===== config.mk =====
export PLATFORM = asap7
export DESIGN_NAME = spram_stream_ctrl
export DESIGN_NICKNAME = d
export VERILOG_FILES = /design/src/rtl/spram_ctrl_pkg.sv /design/src/rtl/spram_ctrl_skid.sv /design/src/rtl/spram_stream_ctrl.sv
export SDC_FILE = /design/constraint.sdc
export NUM_CORES = 1
export LEC_CHECK = 0
export ABC_AREA = 1
export BUFFER_PORTS_ARGS = -buffer_cell BUFx2_ASAP7_75t_R
export CORE_MARGIN = 1
export CORE_UTILIZATION = 35
export CORNER = WC
export CTS_CLUSTER_DIAMETER = 5
export DETAILED_ROUTE_END_ITERATION = 10
export HOLD_SLACK_MARGIN = 10.0
export PLACE_DENSITY = 0.57
export SKIP_CTS_REPAIR_TIMING = 1
export SYNTH_ARGS = -nofsm -noshare
export SYNTH_HDL_FRONTEND = slang
export SYNTH_SLANG_ARGS = --single-unit
export TNS_END_PERCENT = 50

===== constraint.sdc =====
# times in ps, capacitances in fF
create_clock -name clk -period 1220 [get_ports clk]
set_clock_uncertainty 20 [all_clocks]
set_input_delay 122 -clock clk [delete_from_list [all_inputs] [get_ports clk]]
set_output_delay 122 -clock clk [all_outputs]
set_load 5 [all_outputs]

===== src/rtl/spram_ctrl_pkg.sv =====
// spram_ctrl_pkg
//   Shared types and constants for the single-port BRAM stream controller.
//   - state_t : controller FSM encoding (IDLE/WRITE/READ/DRAIN/DONE)
//   - GEO_*   : address/data width pairs of the three supported RAM geometries
package spram_ctrl_pkg;

  typedef enum logic [2:0] {
    ST_IDLE  = 3'd0,
    ST_WRITE = 3'd1,
    ST_READ  = 3'd2,
    ST_DRAIN = 3'd3,
    ST_DONE  = 3'd4
  } state_t;

  // 512 x 40
  localparam int GEO512_ADDR_W  = 9;
  localparam int GEO512_DATA_W  = 40;
  // 1024 x 20
  localparam int GEO1024_ADDR_W = 10;
  localparam int GEO1024_DATA_W = 20;
  // 2048 x 10
  localparam int GEO2048_ADDR_W = 11;
  localparam int GEO2048_DATA_W = 10;

endpackage


===== src/rtl/spram_ctrl_skid.sv =====
// spram_ctrl_skid
//   Two-entry FIFO that catches words returning from the RAM's registered read
//   port so the read stream can stall without losing in-flight data.
// Ports
//   clk       in   clock, posedge
//   rst       in   synchronous active-high reset (flushes contents)
//   push      in   write push_data at the tail
//   push_data in   DATA_W word to store
//   pop       in   discard the head entry
//   count     out  number of stored entries (0..2)
//   head      out  oldest stored word (0 after reset)
module spram_ctrl_skid #(
  parameter int DATA_W = 40
) (
  input  logic              clk,
  input  logic              rst,
  input  logic              push,
  input  logic [DATA_W-1:0] push_data,
  input  logic              pop,
  output logic [1:0]        count,
  output logic [DATA_W-1:0] head
);

  logic [DATA_W-1:0] buf_r [2];
  logic              wptr_r;
  logic              rptr_r;
  logic [1:0]        count_r;

  // Storage, pointers and occupancy update.
  always_ff @(posedge clk) begin
    if (rst) begin
      buf_r[0] <= '0;
      buf_r[1] <= '0;
      wptr_r   <= 1'b0;
      rptr_r   <= 1'b0;
      count_r  <= 2'd0;
    end else begin
      if (push) begin
        buf_r[wptr_r] <= push_data;
        wptr_r        <= ~wptr_r;
      end
      if (pop) begin
        rptr_r <= ~rptr_r;
      end
      case ({push, pop})
        2'b10:   count_r <= count_r + 2'd1;
        2'b01:   count_r <= count_r - 2'd1;
        default: count_r <= count_r;
      endcase
    end
  end

  assign count = count_r;
  assign head  = buf_r[rptr_r];

endmodule


===== src/rtl/spram_stream_ctrl.sv =====
// spram_stream_ctrl
//   Initiator-side burst controller for a single-port BRAM. A command
//   (base, len, direction) streams words from the wr_* stream into the RAM or
//   from the RAM onto the rd_* stream. The RAM's 1-cycle read latency is
//   absorbed by a 2-entry skid buffer, so reads sustain one word per cycle.
// Build option
//   SPRAM_CTRL_WRAP_EN : addresses wrap modulo 2**ADDR_W and err is never set;
//                        undefined, a burst running past the top is rejected
//                        with done+err and no RAM access.
// Ports
//   clk, rst                       clock, synchronous active-high reset
//   cmd_valid/ready/write/base/len burst command handshake
//   wr_valid/ready/data            write stream (consumed during WRITE)
//   rd_valid/ready/data            read stream (produced during READ/DRAIN)
//   done, err                      1-cycle completion pulse, err qualified by done
//   mem_addr/we/din, mem_dout      RAM port
module spram_stream_ctrl
  import spram_ctrl_pkg::*;
#(
  parameter int ADDR_W = 9,
  parameter int DATA_W = 40,
  parameter int LEN_W  = ADDR_W + 1
) (
  input  logic              clk,
  input  logic              rst,
  input  logic              cmd_valid,
  output logic              cmd_ready,
  input  logic              cmd_write,
  input  logic [ADDR_W-1:0] cmd_base,
  input  logic [LEN_W-1:0]  cmd_len,
  input  logic              wr_valid,
  output logic              wr_ready,
  input  logic [DATA_W-1:0] wr_data,
  output logic              rd_valid,
  input  logic              rd_ready,
  output logic [DATA_W-1:0] rd_data,
  output logic              done,
  output logic              err,
  output logic [ADDR_W-1:0] mem_addr,
  output logic              mem_we,
  output logic [DATA_W-1:0] mem_din,
  input  logic [DATA_W-1:0] mem_dout
);

  state_t            state_r, state_nxt_s;
  logic [ADDR_W-1:0] cur_r;
  logic [LEN_W-1:0]  rem_r;
  logic              err_r;
  logic              inflight_r;
  logic [ADDR_W-1:0] mem_addr_r;
  logic [DATA_W-1:0] mem_din_r;

  logic              accept_s;
  logic              wfire_s;
  logic              issue_s;
  logic              pop_s;
  logic              overflow_s;
  logic [1:0]        count_s;
  logic [1:0]        occ_s;
  logic [DATA_W-1:0] head_s;

`ifdef SPRAM_CTRL_WRAP_EN
  assign overflow_s = 1'b0;
`else
  // Burst end compared against the address space size with two spare bits.
  localparam logic [ADDR_W+1:0] SPACE = {2'b01, {ADDR_W{1'b0}}};
  logic [ADDR_W+1:0] end_s;
  assign end_s      = {2'b00, cmd_base} + (ADDR_W+2)'(cmd_len);
  assign overflow_s = (end_s > SPACE);
`endif

  assign accept_s = !rst && (state_r == ST_IDLE) && cmd_valid;
  assign wfire_s  = !rst && (state_r == ST_WRITE) && wr_valid;
  assign pop_s    = !rst && ((state_r == ST_READ) || (state_r == ST_DRAIN))
                    && (count_s != 2'd0) && rd_ready;
  // Buffered plus in-flight words; a pop in the same cycle frees a slot.
  assign occ_s    = count_s + {1'b0, inflight_r};
  assign issue_s  = !rst && (state_r == ST_READ)
                    && ((occ_s < 2'd2) || ((occ_s == 2'd2) && pop_s));

  spram_ctrl_skid #(.DATA_W(DATA_W)) u_skid (
    .clk       (clk),
    .rst       (rst),
    .push      (inflight_r),
    .push_data (mem_dout),
    .pop       (pop_s),
    .count     (count_s),
    .head      (head_s)
  );

  // Next-state decode.
  always_comb begin
    state_nxt_s = state_r;
    case (state_r)
      ST_IDLE: begin
        if (accept_s) begin
          if ((cmd_len == LEN_W'(0)) || overflow_s) begin
            state_nxt_s = ST_DONE;
          end else if (cmd_write) begin
            state_nxt_s = ST_WRITE;
          end else begin
            state_nxt_s = ST_READ;
          end
        end else begin
          state_nxt_s = ST_IDLE;
        end
      end
      ST_WRITE: begin
        if (wfire_s && (rem_r == LEN_W'(1))) begin
          state_nxt_s = ST_DONE;
        end else begin
          state_nxt_s = ST_WRITE;
        end
      end
      ST_READ: begin
        if (issue_s && (rem_r == LEN_W'(1))) begin
          state_nxt_s = ST_DRAIN;
        end else begin
          state_nxt_s = ST_READ;
        end
      end
      ST_DRAIN: begin
        // Leave as soon as the final buffered word is being popped.
        if (!inflight_r && ((count_s == 2'd0) || ((count_s == 2'd1) && pop_s))) begin
          state_nxt_s = ST_DONE;
        end else begin
          state_nxt_s = ST_DRAIN;
        end
      end
      ST_DONE:  state_nxt_s = ST_IDLE;
      default:  state_nxt_s = ST_IDLE;
    endcase
  end

  // State register.
  always_ff @(posedge clk) begin
    if (rst) begin
      state_r <= ST_IDLE;
    end else begin
      state_r <= state_nxt_s;
    end
  end

  // Burst bookkeeping, read pipeline flag and held RAM-port values.
  always_ff @(posedge clk) begin
    if (rst) begin
      cur_r      <= '0;
      rem_r      <= '0;
      err_r      <= 1'b0;
      inflight_r <= 1'b0;
      mem_addr_r <= '0;
      mem_din_r  <= '0;
    end else begin
      inflight_r <= issue_s;
      if (accept_s) begin
        cur_r <= cmd_base;
        rem_r <= cmd_len;
        err_r <= (cmd_len != LEN_W'(0)) && overflow_s;
      end else if (wfire_s || issue_s) begin
        cur_r      <= cur_r + ADDR_W'(1);
        rem_r      <= rem_r - LEN_W'(1);
        mem_addr_r <= cur_r;
      end
      if (wfire_s) begin
        mem_din_r <= wr_data;
      end
    end
  end

  // Port drive; everything is forced low while reset is asserted.
  always_comb begin
    cmd_ready = !rst && (state_r == ST_IDLE);
    wr_ready  = !rst && (state_r == ST_WRITE);
    rd_valid  = !rst && (count_s != 2'd0);
    done      = !rst && (state_r == ST_DONE);
    err       = !rst && (state_r == ST_DONE) && err_r;
    mem_we    = wfire_s;
    if (rst) begin
      rd_data  = '0;
      mem_addr = '0;
      mem_din  = '0;
    end else begin
      rd_data  = head_s;
      mem_addr = (wfire_s || issue_s) ? cur_r : mem_addr_r;
      mem_din  = wfire_s ? wr_data : mem_din_r;
    end
  end

endmodule


==> reports/results.tsv, run 1 <==
metric	value	unit
routed wire length	2.52	mm
sequential share of power	43.3	%
number of input and output port buffers inserted	199	
final worst path period share	79.8	%
required time worst endpoint	1078	ps
total negative slack	0	ps
Detailed Place HPWL	1.69	mm
Peak Freq	1030	MHz
sequential fraction of the synthesis area	38.1	%
vias per cell	6.73	
worst hold path type	in2reg	
die outline area	424	um^2
total inserted antenna cells	0	
Synthesized Nets	1117	
kind of start point of the critical path	input pin	
total of flip-flops plus latches after synthesis	158	
root buf cell	BUFx4_ASAP7_75t_R	
mean area per synthesized cell	0.120	um^2
final cell area excluding filler cells	139	um^2
worst setup path class	in2out	
DR iter-0 viols	195	
maximum net fanout on the critical path	91	
hold violation count in the final report	0	
Nets	1239	
worst slew pin tran	311	ps
Async SR Flop Fraction	0	%
biggest area consumer among synthesized cells	DFFHQNx1_ASAP7_75t_R	
Data arrival, critical path	832	ps
switching share of power	23.5	%
Synth warnings	1	
outcome	complete, no violations	
GRT Total Usage	7.11	%
count of cell types in the netlist	34	
Synth Flop Type	DFFHQNx1_ASAP7_75t_R	
I/O Pins	200	
routed wire length per instance	1.96	um
clock sink count	158	
CTS tree	built	
die width	20.6	um
number of buffers created by CTS	17	
maxcap violations	0	
Setup violations, final	0	
final worst path period need	974	ps
Std-Cell Core Area	340	um^2
number of global-route vias before repair	7768	
min-delay src	cmd_base[3]	
maximum count of clock buffers along a single path	2	
weighted congestion at the end of routability-driven global placement	0.531	
Switch Pwr	68.2	uW
Initial Utilization	35.6	%
unrepaired setup endpoints after global routing	false	
first-pass GRT wire length	3.88	mm
Synth Cell Area	121	um^2
overall die height	20.6	um
clock slew at the register clock pins of the worst setup and hold paths	24	ps
top-count cell post-synth	BUFx2_ASAP7_75t_R	
static leakage power	1.84	uW
first-pass detailed-route iteration total	3	
final routed DRC violation total	0	
worst setup path startpoint	rst	
DP Area	126	um^2
Critical Path End Type	primary output	
total vias in the final route	8631	
cell types with the highest counts after synthesis	BUFx2_ASAP7_75t_R, INVx1_ASAP7_75t_R, DFFHQNx1_ASAP7_75t_R	
maximum resistive drop on vdd	0.000726	V
global-route congestion overflow total	0	
fin. max-slew vios	0	
r2r startpoint	u_skid.count[1]	
worst slew slack as a fraction of its limit	2.95	%
clock latency on the worst-skew pair	126	ps
post-synth top area share	38.1	%
ratio of cells with drive above 1 in the final layout	38.0	%
row count	68	
clock share of power	44.3	%
Gate power share	12.5	%
layout-stage area growth over the synthesis result	14.5	%
cells taking the most area after synthesis	DFFHQNx1_ASAP7_75t_R, BUFx2_ASAP7_75t_R, AO32x1_ASAP7_75t_R	
total internal power	220	uW
count of nets left with antenna violations after detail routing	0	
level count of the clock H-tree	4	
Pwr per Cell Area	2090	nW/um^2
largest net degree at the start of global routing	92	
Gate Count Post-Synth	1012	
## registers in the layout, summed over array words and instances, names as in the netlist, named ones only
| register | cells |
|---|---|
| u_skid.buf_r | 80 |
| mem_din_r | 40 |
| rem_r | 10 |
| cur_r | 9 |
| mem_addr_r | 9 |
| state_r | 3 |
| u_skid.count | 2 |
| err_r | 1 |
| inflight_r | 1 |
| u_skid.rptr_r | 1 |
| u_skid.wptr_r | 1 |
## power by group through the flow
stage	Combinational, uW	Sequential [uW]	Clock [uW]
6_report	36.2	126	129
4_1_cts	32.9	126	131
2_1_floorplan	25.6	129	0
3_5_place_dp	32.8	130	0
3_3_place_gp	32.8	130	0
5_1_grt	38.3	126	135
## layout make-up
cell class,count,area (um^2)
clock inverters,6,1.01
multi-input cells,502,53.3
fillers,1703,201
well taps,136,3.97
inverters,167,7.54
clock buffers,25,5.70
repair buffers,288,21.0
flip-flops and latches,158,46.1
## cell usage in the layout, fill, tap and decap left out, drive strengths merged
cell	instances
AND5	1
OR3	10
MAJ	2
AO32	80
AND4	3
INV	171
CKINVDC	2
XNOR2	8
OAI21	16
AND2	15
BUF	313
AND3	47
OR2	3
AOI21	50
XOR2	20
AOI211	2
OA21	16
NOR2	28
AO21	61
AOI22	12
DFFHQN	158
OA211	41
OR4	1
NAND2	81
NAND3	5
## per-stage QoR
step	hold WS, ps	setup slack [ps]	std cells	util (%)	power (uW)
6_report	19.7	246	1282	40.8	290
5_1_grt	10.8	203	1282	40.8	299
4_1_cts	1.96	240	1199	39.0	290
3_5_place_dp	62.9	240	1168	37.0	163
3_3_place_gp	62.2	248	1168	37.0	163
2_1_floorplan	60.4	523	1012	-	155
## critical path, cell delays in order
cell and delay, ps:
BUFx2_ASAP7_75t_R 76, INVx8_ASAP7_75t_R 83, NAND2x2_ASAP7_75t_R 59, OR3x2_ASAP7_75t_R 56, AO21x1_ASAP7_75t_R 40, AOI211x1_ASAP7_75t_R 56
NOR2x2_ASAP7_75t_R 93, INVx5_ASAP7_75t_R 87, AO21x1_ASAP7_75t_R 64, AOI21x1_ASAP7_75t_R 22, BUFx2_ASAP7_75t_R 49
## cells by family after synthesis
family          share of synthesized area [%]
buf+inv                                  17.9
compound gates                           25.5
simple gates                             14.5
flops                                    38.1
xor+xnor                                 3.71
fa+ha+maj                               0.217
## metal layers
metal / vias up / part of all wire, % / global-route usage (%) / routed length [um]
M1: 3506 / - / - / -
M2: 4573 / 42 / 16.4 / 1070
M3: 423 / 45 / 13.1 / 1140
M4: 129 / 7.4 / 2.79 / 185
M5: 0 / 4.9 / 2.71 / 122
M6: 0 / 0 / 0 / 0
M7: - / 0 / 0 / 0
## path summary, 6_finish.rpt
kind	to	slack (ps)	cells past startpoint
setup reg to reg	cur_r[8]	569	9
hold / removal	cur_r[3]	20	3
hold reg to reg	mem_addr_r[7]	59	1
setup / recovery	mem_addr[1]	246	11
(Power assumes the default switching activity.)
==> inputs of run 2 (changes only) <==
--- a/config.mk
+++ b/config.mk
@@ -5,7 +5,7 @@
 export SDC_FILE = /design/constraint.sdc
 export NUM_CORES = 1
 export LEC_CHECK = 0
-export ABC_AREA = 1
+export ABC_AREA = 0
 export BUFFER_PORTS_ARGS = -buffer_cell BUFx2_ASAP7_75t_R
 export CORE_MARGIN = 1
 export CORE_UTILIZATION = 35
==> constraint.sdc (replaced) <==
# times in ps, capacitances in fF
create_clock -name clk -period 1005 [get_ports clk]
set_clock_uncertainty 20 [all_clocks]
set_input_delay 100.5 -clock clk [delete_from_list [all_inputs] [get_ports clk]]
set_output_delay 100.5 -clock clk [all_outputs]
set_load 5 [all_outputs]
==> run 2 against run 1 <==
Compared with the run above:
- via count up 2.4%
- final area increased by 3.8%
- flip-flop and latch count unchanged
- highest routed layer unchanged
- area after synthesis decreased by 3.4%
- total power is 19% higher
- non-clock buffer count is 77 higher
==> reports/results.tsv, run 2 <==
metric	value	unit	change
outcome	complete, no violations		unchanged
cell depth of the worst hold path	3		unchanged
clock latency on the worst-skew pair	126	ps	about the same
commonest non-fill, non-tap cells in the layout	BUFx2_ASAP7_75t_R, DFFHQNx1_ASAP7_75t_R, INVx1_ASAP7_75t_R		was BUFx2_ASAP7_75t_R, INVx1_ASAP7_75t_R, DFFHQNx1_ASAP7_75t_R
vias per cell	6.75		was 6.73
DR iter-0 viols	149		was 195
CTS tree	built		unchanged
worst slew slack as a fraction of its limit	8.52	%	was 2.95%
final worst path period need	809	ps	
first-pass GRT wire length	3.83	mm	was 3.88 mm
Initial Utilization	35.4	%	was 35.6%
Synth warnings	1		unchanged
kind of start point of the critical path	input pin		unchanged
post-layout instance count excluding filler cells	1309		was 1282
required time worst endpoint	885	ps	was 1078 ps
I/O Pins	200		unchanged
layout-stage area growth over the synthesis result	23.0	%	was 14.5%
count of nets left with antenna violations after detail routing	0		unchanged
mean area per synthesized cell	0.129	um^2	was 0.120 um^2
Peak Freq	1240	MHz	
largest net degree at the start of global routing	82		was 92
Std-Cell Core Area	330	um^2	was 340 um^2
routed wire length	2.59	mm	was 2.52 mm
unrepaired setup endpoints after global routing	false		unchanged
number of fill cells in the layout	1668		was 1703
worst setup path class	in2out		unchanged
maximum resistive drop on vdd	0.00135	V	was 0.000726 V
level count of the clock H-tree	4		unchanged
Pwr per Cell Area	2410	nW/um^2	was 2090 nW/um^2
Nets	1267		was 1239
global-route congestion overflow total	0		unchanged
r2r startpoint	state_r[1]		was u_skid.count[1]
min-delay src	mem_dout[2]		was cmd_base[3]
clock sink count	158		unchanged
Synth Cell Area	117	um^2	was 121 um^2
Detailed Place HPWL	1.73	mm	was 1.69 mm
cell types with the highest counts after synthesis	DFFHQNx1_ASAP7_75t_R, BUFx2_ASAP7_75t_R, INVx1_ASAP7_75t_R		was BUFx2_ASAP7_75t_R, INVx1_ASAP7_75t_R, DFFHQNx1_ASAP7_75t_R
Synthesized Nets	1012		was 1117
final routed DRC violation total	0		unchanged
overall die height	20.3	um	was 20.6 um
die outline area	411	um^2	was 424 um^2
clock slew at the register clock pins of the worst setup and hold paths	23	ps	was 24 ps
Setup violations, final	0		unchanged
registers with the most flip-flops	u_skid.buf_r x80, mem_din_r x40, rem_r x10		unchanged
weighted congestion at the end of routability-driven global placement	0.559		was 0.531
static leakage power	2.10	uW	was 1.84 uW
row count	67		was 68
count of cell types in the netlist	42		was 34
most common library cell in the layout ignoring fill and taps	BUFx2_ASAP7_75t_R		unchanged
R2R Path End	cur_r[6]		was cur_r[8]
worst slew pin tran	293	ps	was 311 ps
die width	20.3	um	was 20.6 um
Gate Count Post-Synth	907		was 1012
Data arrival, critical path	689	ps	was 832 ps
sequential fraction of the synthesis area	39.4	%	was 38.1%
hold violation count in the final report	0		unchanged
number of buffers created by CTS	17		unchanged
number of global-route vias before repair	7495		was 7768
top-count cell post-synth	DFFHQNx1_ASAP7_75t_R		was BUFx2_ASAP7_75t_R
root buf cell	BUFx4_ASAP7_75t_R		unchanged
number of flip-flops under the largest register name	80		unchanged
maximum count of clock buffers along a single path	2		unchanged
Async SR Flop Fraction	0	%	unchanged
endpoint of the worst hold-timing path	u_skid.buf_r[0][2]		was cur_r[3]
r2r worst-path depth	8		was 9
fin. max-slew vios	0		unchanged
worst hold path type	in2reg		unchanged
total of flip-flops plus latches after synthesis	158		unchanged
total inserted antenna cells	0		unchanged
routed wire length per instance	1.98	um	was 1.96 um
post-synth top area share	39.4	%	was 38.1%
ratio of cells with drive above 1 in the final layout	53.5	%	was 38.0%
biggest area consumer among synthesized cells	DFFHQNx1_ASAP7_75t_R		unchanged
first-pass detailed-route iteration total	4		was 3
minimum setup slack among reg-to-reg paths	390	ps	was 569 ps
largest register by flop count	u_skid.buf_r		unchanged
cells taking the most area after synthesis	DFFHQNx1_ASAP7_75t_R, OA21x2_ASAP7_75t_R, OAI21x1_ASAP7_75t_R		was DFFHQNx1_ASAP7_75t_R, BUFx2_ASAP7_75t_R, AO32x1_ASAP7_75t_R
placed cell count	1120		was 1168
maximum net fanout on the critical path	55		was 91
total vias in the final route	8837		was 8631
maxcap violations	0		unchanged
Critical Path End Type	primary output		unchanged
final worst path period share	80.5	%	
number of input and output port buffers inserted	199		unchanged
total negative slack	0	ps	unchanged
GRT Total Usage	7.35	%	was 7.11%
Synth Flop Type	DFFHQNx1_ASAP7_75t_R		unchanged
[run 2: cell count changes in the layout (fill, tap and decap cells not counted), moves of 36 or more]
cell	delta
AND3x1_ASAP7_75t_R	-36
AO21x1_ASAP7_75t_R	-48
AO22x1_ASAP7_75t_R	+42
AO32x1_ASAP7_75t_R	-66
BUFx2_ASAP7_75t_R	+77
INVx1_ASAP7_75t_R	-51
OA21x2_ASAP7_75t_R	+90
OAI21x1_ASAP7_75t_R	+66
[run 2: worst max path at each step]
stage / slack (ps) / endpoint / cells past startpoint / start
final: 196 / mem_addr[0] / 8 / rst
after global routing: 166 / mem_addr[0] / 8 / rst
after CTS: 193 / mem_addr[0] / 8 / rst
after detailed placement: 193 / mem_addr[0] / 8 / rst
after global placement: 204 / mem_addr[0] / 8 / rst
after floorplan: 397 / mem_addr[1] / 10 / rst
[run 2: where the power goes]
group | leakage, uW | internal, uW | switching [uW]
clock network | 0.115 | 86.6 | 56.6
registers | 0.402 | 152 | 2.77
logic | 1.58 | 24.2 | 22.3
total | 2.10 | 263 | 81.7
[run 2: kinds of logic after synthesis]
logic type | count (synthesis) | synth area share [%]
AOI/OAI and AO/OA | 345 | 34.0
buffers and inverters | 242 | 12.5
DFF | 158 | 39.4
adders and majority gates | 4 | 0.449
xor gates and xnor gates | 17 | 2.34
and+or+nand+nor | 141 | 11.3
[run 2: final cells by class]
class | count | area [um^2] | area share (%)
clock inverter | 5 | 0.437 | 0.304
clock buffer | 27 | 5.26 | 3.66
sequential | 158 | 46.1 | 32.0
inverter | 113 | 4.99 | 3.47
timing repair buffer | 365 | 26.9 | 18.7
multi-input combinational | 507 | 56.2 | 39.1
tap | 134 | 3.91 | 2.72
[run 2: layer usage]
metal | up-vias | part of all wire [%] | routed length (um) | GRT usage [%]
M5 | 0 | 3.4 | 88 | 2.54
M2 | 4699 | 42 | 1090 | 17.2
M1 | 3558 | - | - | -
M4 | 103 | 12 | 314 | 4.62
M6 | 0 | 0 | 0 | 0
M3 | 477 | 42 | 1100 | 12.1
M7 | - | 0 | 0 | 0
[run 2: worst max-delay path: stages]
cell and delay (ps):
BUFx5_ASAP7_75t_R 55, INVx3_ASAP7_75t_R 97, AND5x2_ASAP7_75t_R 88, AO211x2_ASAP7_75t_R 44
AO32x2_ASAP7_75t_R 120, NAND2x1_ASAP7_75t_R 47, OA211x2_ASAP7_75t_R 69, BUFx2_ASAP7_75t_R 45
[run 2: per-stage QoR]
step	instance area, um^2	total power, uW	hold slack, ps	setup slack (ps)	util, %
after detailed placement	127	200	76.1	193	38.4
after global routing	144	357	10.0	166	43.6
final	144	347	18.1	196	43.6
after floorplan	117	190	74.0	397	-
after CTS	132	341	-23.2	193	40.1
after global placement	127	200	74.9	204	38.4
==> inputs of run 3 (changes only) <==
--- a/config.mk
+++ b/config.mk
@@ -5,7 +5,7 @@
 export SDC_FILE = /design/constraint.sdc
 export NUM_CORES = 1
 export LEC_CHECK = 0
-export ABC_AREA = 0
+export ABC_AREA = 1
 export BUFFER_PORTS_ARGS = -buffer_cell BUFx2_ASAP7_75t_R
 export CORE_MARGIN = 1
 export CORE_UTILIZATION = 35
==> constraint.sdc (replaced) <==
# times in ps, capacitances in fF
create_clock -name clk -period 840 [get_ports clk]
set_clock_uncertainty 20 [all_clocks]
set_input_delay 84 -clock clk [delete_from_list [all_inputs] [get_ports clk]]
set_output_delay 84 -clock clk [all_outputs]
set_load 5 [all_outputs]
==> run 3 against run 2 <==
Compared with the run above:
- sequential share of layout area is 0.54 points lower
- hold slack got worse by 0.49 ps
- sequential power up 17%
- wire length grew 2.2%
- cell count up 6.7%
- combinational power rose by 23%
- final area is 1.8% higher
- die area up 3.2%
- global-route usage down 0.097 points
- register-to-register slack worse by 150 ps
- setup slack worse by 160 ps
- largest power group unchanged
==> reports/results.tsv, run 3 (same netlist as run 1, synthesis figures left out) <==
metric	value	unit	change
maximum net fanout on the critical path	35		was 55
final cell area excluding filler cells	146	um^2	was 144 um^2
largest net degree at the start of global routing	81		was 82
count of nets left with antenna violations after detail routing	0		unchanged
routed wire length per instance	1.90	um	was 1.98 um
Pwr per Cell Area	2820	nW/um^2	was 2410 nW/um^2
number of flip-flops under the largest register name	80		unchanged
total vias in the final route	9158		was 8837
unrepaired setup endpoints after global routing	false		unchanged
ratio of cells with drive above 1 in the final layout	43.7	%	was 53.5%
routed wire length	2.65	mm	was 2.59 mm
static leakage power	1.94	uW	was 2.10 uW
clock sink count	158		unchanged
DP Area	126	um^2	was 127 um^2
clock latency on the worst-skew pair	125	ps	was 126 ps
number of input and output port buffers inserted	199		unchanged
die outline area	424	um^2	was 411 um^2
utilization of the core after routing	43.0	%	was 43.6%
first-pass GRT wire length	3.95	mm	was 3.83 mm
Nets	1354		was 1267
Std-Cell Core Area	340	um^2	was 330 um^2
worst setup path class	reg2out		was in2out
maximum resistive drop on vdd	0.00151	V	was 0.00135 V
hold violation count in the final report	0		unchanged
vias per cell	6.56		was 6.75
final worst path period share	95.2	%	
layout-stage area growth over the synthesis result	20.9	%	was 23.0%
overall die height	20.6	um	was 20.3 um
worst hold path type	in2reg		unchanged
DR iter-0 viols	175		was 149
category of cells accounting for the largest share of critical-path delay	simple AND/OR/NAND/NOR gates		was compound AO/OA/AOI/OAI gates
Crit path buffers/inverters	2		was 3
clock slew at the register clock pins of the worst setup and hold paths	24	ps	was 23 ps
number of global-route vias before repair	7726		was 7495
CTS tree	built		unchanged
weighted congestion at the end of routability-driven global placement	0.533		was 0.559
most common library cell in the layout ignoring fill and taps	BUFx2_ASAP7_75t_R		unchanged
final worst path period need	800	ps	
number of fill cells in the layout	1717		was 1668
kind of start point of the critical path	flop		was input pin
row count	68		was 67
die width	20.6	um	was 20.3 um
peak per-stage delay on the critical path	100	ps	was 120 ps
registers with the most flip-flops	u_skid.buf_r x80, mem_din_r x40, rem_r x10		unchanged
Setup violations, final	0		unchanged
Peak Freq	1250	MHz	
total inserted antenna cells	0		unchanged
number of buffers created by CTS	17		unchanged
largest register by flop count	u_skid.buf_r		unchanged
maximum count of clock buffers along a single path	2		unchanged
Initial Utilization	35.6	%	was 35.4%
fin. max-slew vios	0		unchanged
Data arrival, critical path	696	ps	was 689 ps
Detailed Place HPWL	1.77	mm	was 1.73 mm
cell type of the slowest stage on the worst timing path	DFFHQNx1_ASAP7_75t_R		was AO32x2_ASAP7_75t_R
worst slew pin tran	306	ps	was 293 ps
final routed DRC violation total	0		unchanged
worst path cell trace	NAND2x1 > NAND2x1 > OR3x2 > AO21x1 > AOI211x1 > NOR2x2 > INVx6 > AO21x1 > AOI21x1 > BUFx2		was BUFx5 > INVx3 > AND5x2 > AO211x2 > AO32x2 > NAND2x1 > OA211x2 > BUFx2
GRT Total Usage	7.25	%	was 7.35%
first-pass detailed-route iteration total	4		unchanged
global-route congestion overflow total	0		unchanged
I/O Pins	200		unchanged
commonest non-fill, non-tap cells in the layout	BUFx2_ASAP7_75t_R, INVx1_ASAP7_75t_R, DFFHQNx1_ASAP7_75t_R		was BUFx2_ASAP7_75t_R, DFFHQNx1_ASAP7_75t_R, INVx1_ASAP7_75t_R
root buf cell	BUFx4_ASAP7_75t_R		unchanged
level count of the clock H-tree	4		unchanged
required time worst endpoint	736	ps	was 885 ps
Critical Path End Type	primary output		unchanged
worst slew slack as a fraction of its limit	4.33	%	was 8.52%
maxcap violations	0		unchanged
outcome	complete, no violations		unchanged
==> run 3: cell count changes in the layout (fill, tap and decap cells not counted), moves of 34 or more <==
cell	change
OA21x2_ASAP7_75t_R	-90
AO32x1_ASAP7_75t_R	+66
OAI21x1_ASAP7_75t_R	-66
INVx1_ASAP7_75t_R	+51
AO21x1_ASAP7_75t_R	+48
AO22x1_ASAP7_75t_R	-42
AND3x1_ASAP7_75t_R	+36
AOI21x1_ASAP7_75t_R	+35
BUFx2_ASAP7_75t_R	+34
==> run 3: cell type report <==
cell class              instances  area (um^2)  share of cell area, %
multi-input cells             502         53.3                   36.4
flip-flops and latches        158         46.1                   31.5
repair buffers                403         29.5                   20.2
inverters                     167         7.55                   5.16
clock buffers                  24         5.00                   3.42
well taps                     136         3.97                   2.71
clock inverters                 7        0.933                  0.638
==> run 3: per-stage QoR <==
step / power [uW] / std cells / setup WS [ps] / setup TNS (ps) / hold slack [ps]
6_report: 413 / 1397 / 40.4 / 0 / 17.6
4_1_cts: 405 / 1202 / -42.8 / -85.3 / -32.2
2_1_floorplan: 224 / 1012 / 219 / 0 / 60.4
3_5_place_dp: 236 / 1171 / 38.6 / 0 / 63.0
3_3_place_gp: 236 / 1171 / 42.0 / 0 / 62.9
5_1_grt: 426 / 1397 / 0.981 / 0 / 12.6
==> run 3: worst reg2reg max path, stage delays in order, from the launching register on <==
cell                  delay (ps)
DFFHQNx1_ASAP7_75t_R         100
NAND2x1_ASAP7_75t_R           41
NAND2x1_ASAP7_75t_R           19
OR3x2_ASAP7_75t_R             69
AO21x1_ASAP7_75t_R            48
AOI211x1_ASAP7_75t_R          54
NOR2x2_ASAP7_75t_R            58
BUFx6f_ASAP7_75t_R            53
NAND2x2_ASAP7_75t_R           44
INVx4_ASAP7_75t_R             33
NAND2x1_ASAP7_75t_R           26
AOI21x1_ASAP7_75t_R           18
==> run 3: path summary, 6_finish.rpt <==
| check | slack (ps) | from | depth (start not counted) | end |
|---|---|---|---|---|
| max | 40 | u_skid.count[1] | 10 | mem_addr[1] |
| min reg2reg | 62 | cur_r[7] | 1 | mem_addr_r[7] |
| max reg2reg | 243 | u_skid.count[1] | 11 | rem_r[8] |
| min | 18 | cmd_len[6] | 4 | rem_r[6] |
==> run 3: where the power goes <==
| group | switching (uW) | internal, uW | total [uW] |
|---|---|---|---|
| logic | 28.6 | 29.1 | 59.1 |
| registers | 2.29 | 179 | 182 |
| clock network | 70.3 | 101 | 172 |
==> run 3: routing by layer <==
metal / share of wire (%) / track usage [%] / wire [um] / up-vias
M5: 4.1 / 2.66 / 108 / 0
M4: 7.6 / 2.68 / 200 / 127
M7: 0 / 0 / 0 / -
M1: - / - / - / 3736
M6: 0 / 0 / 0 / 0
M2: 41 / 16.8 / 1070 / 4824
M3: 48 / 13.5 / 1270 / 471
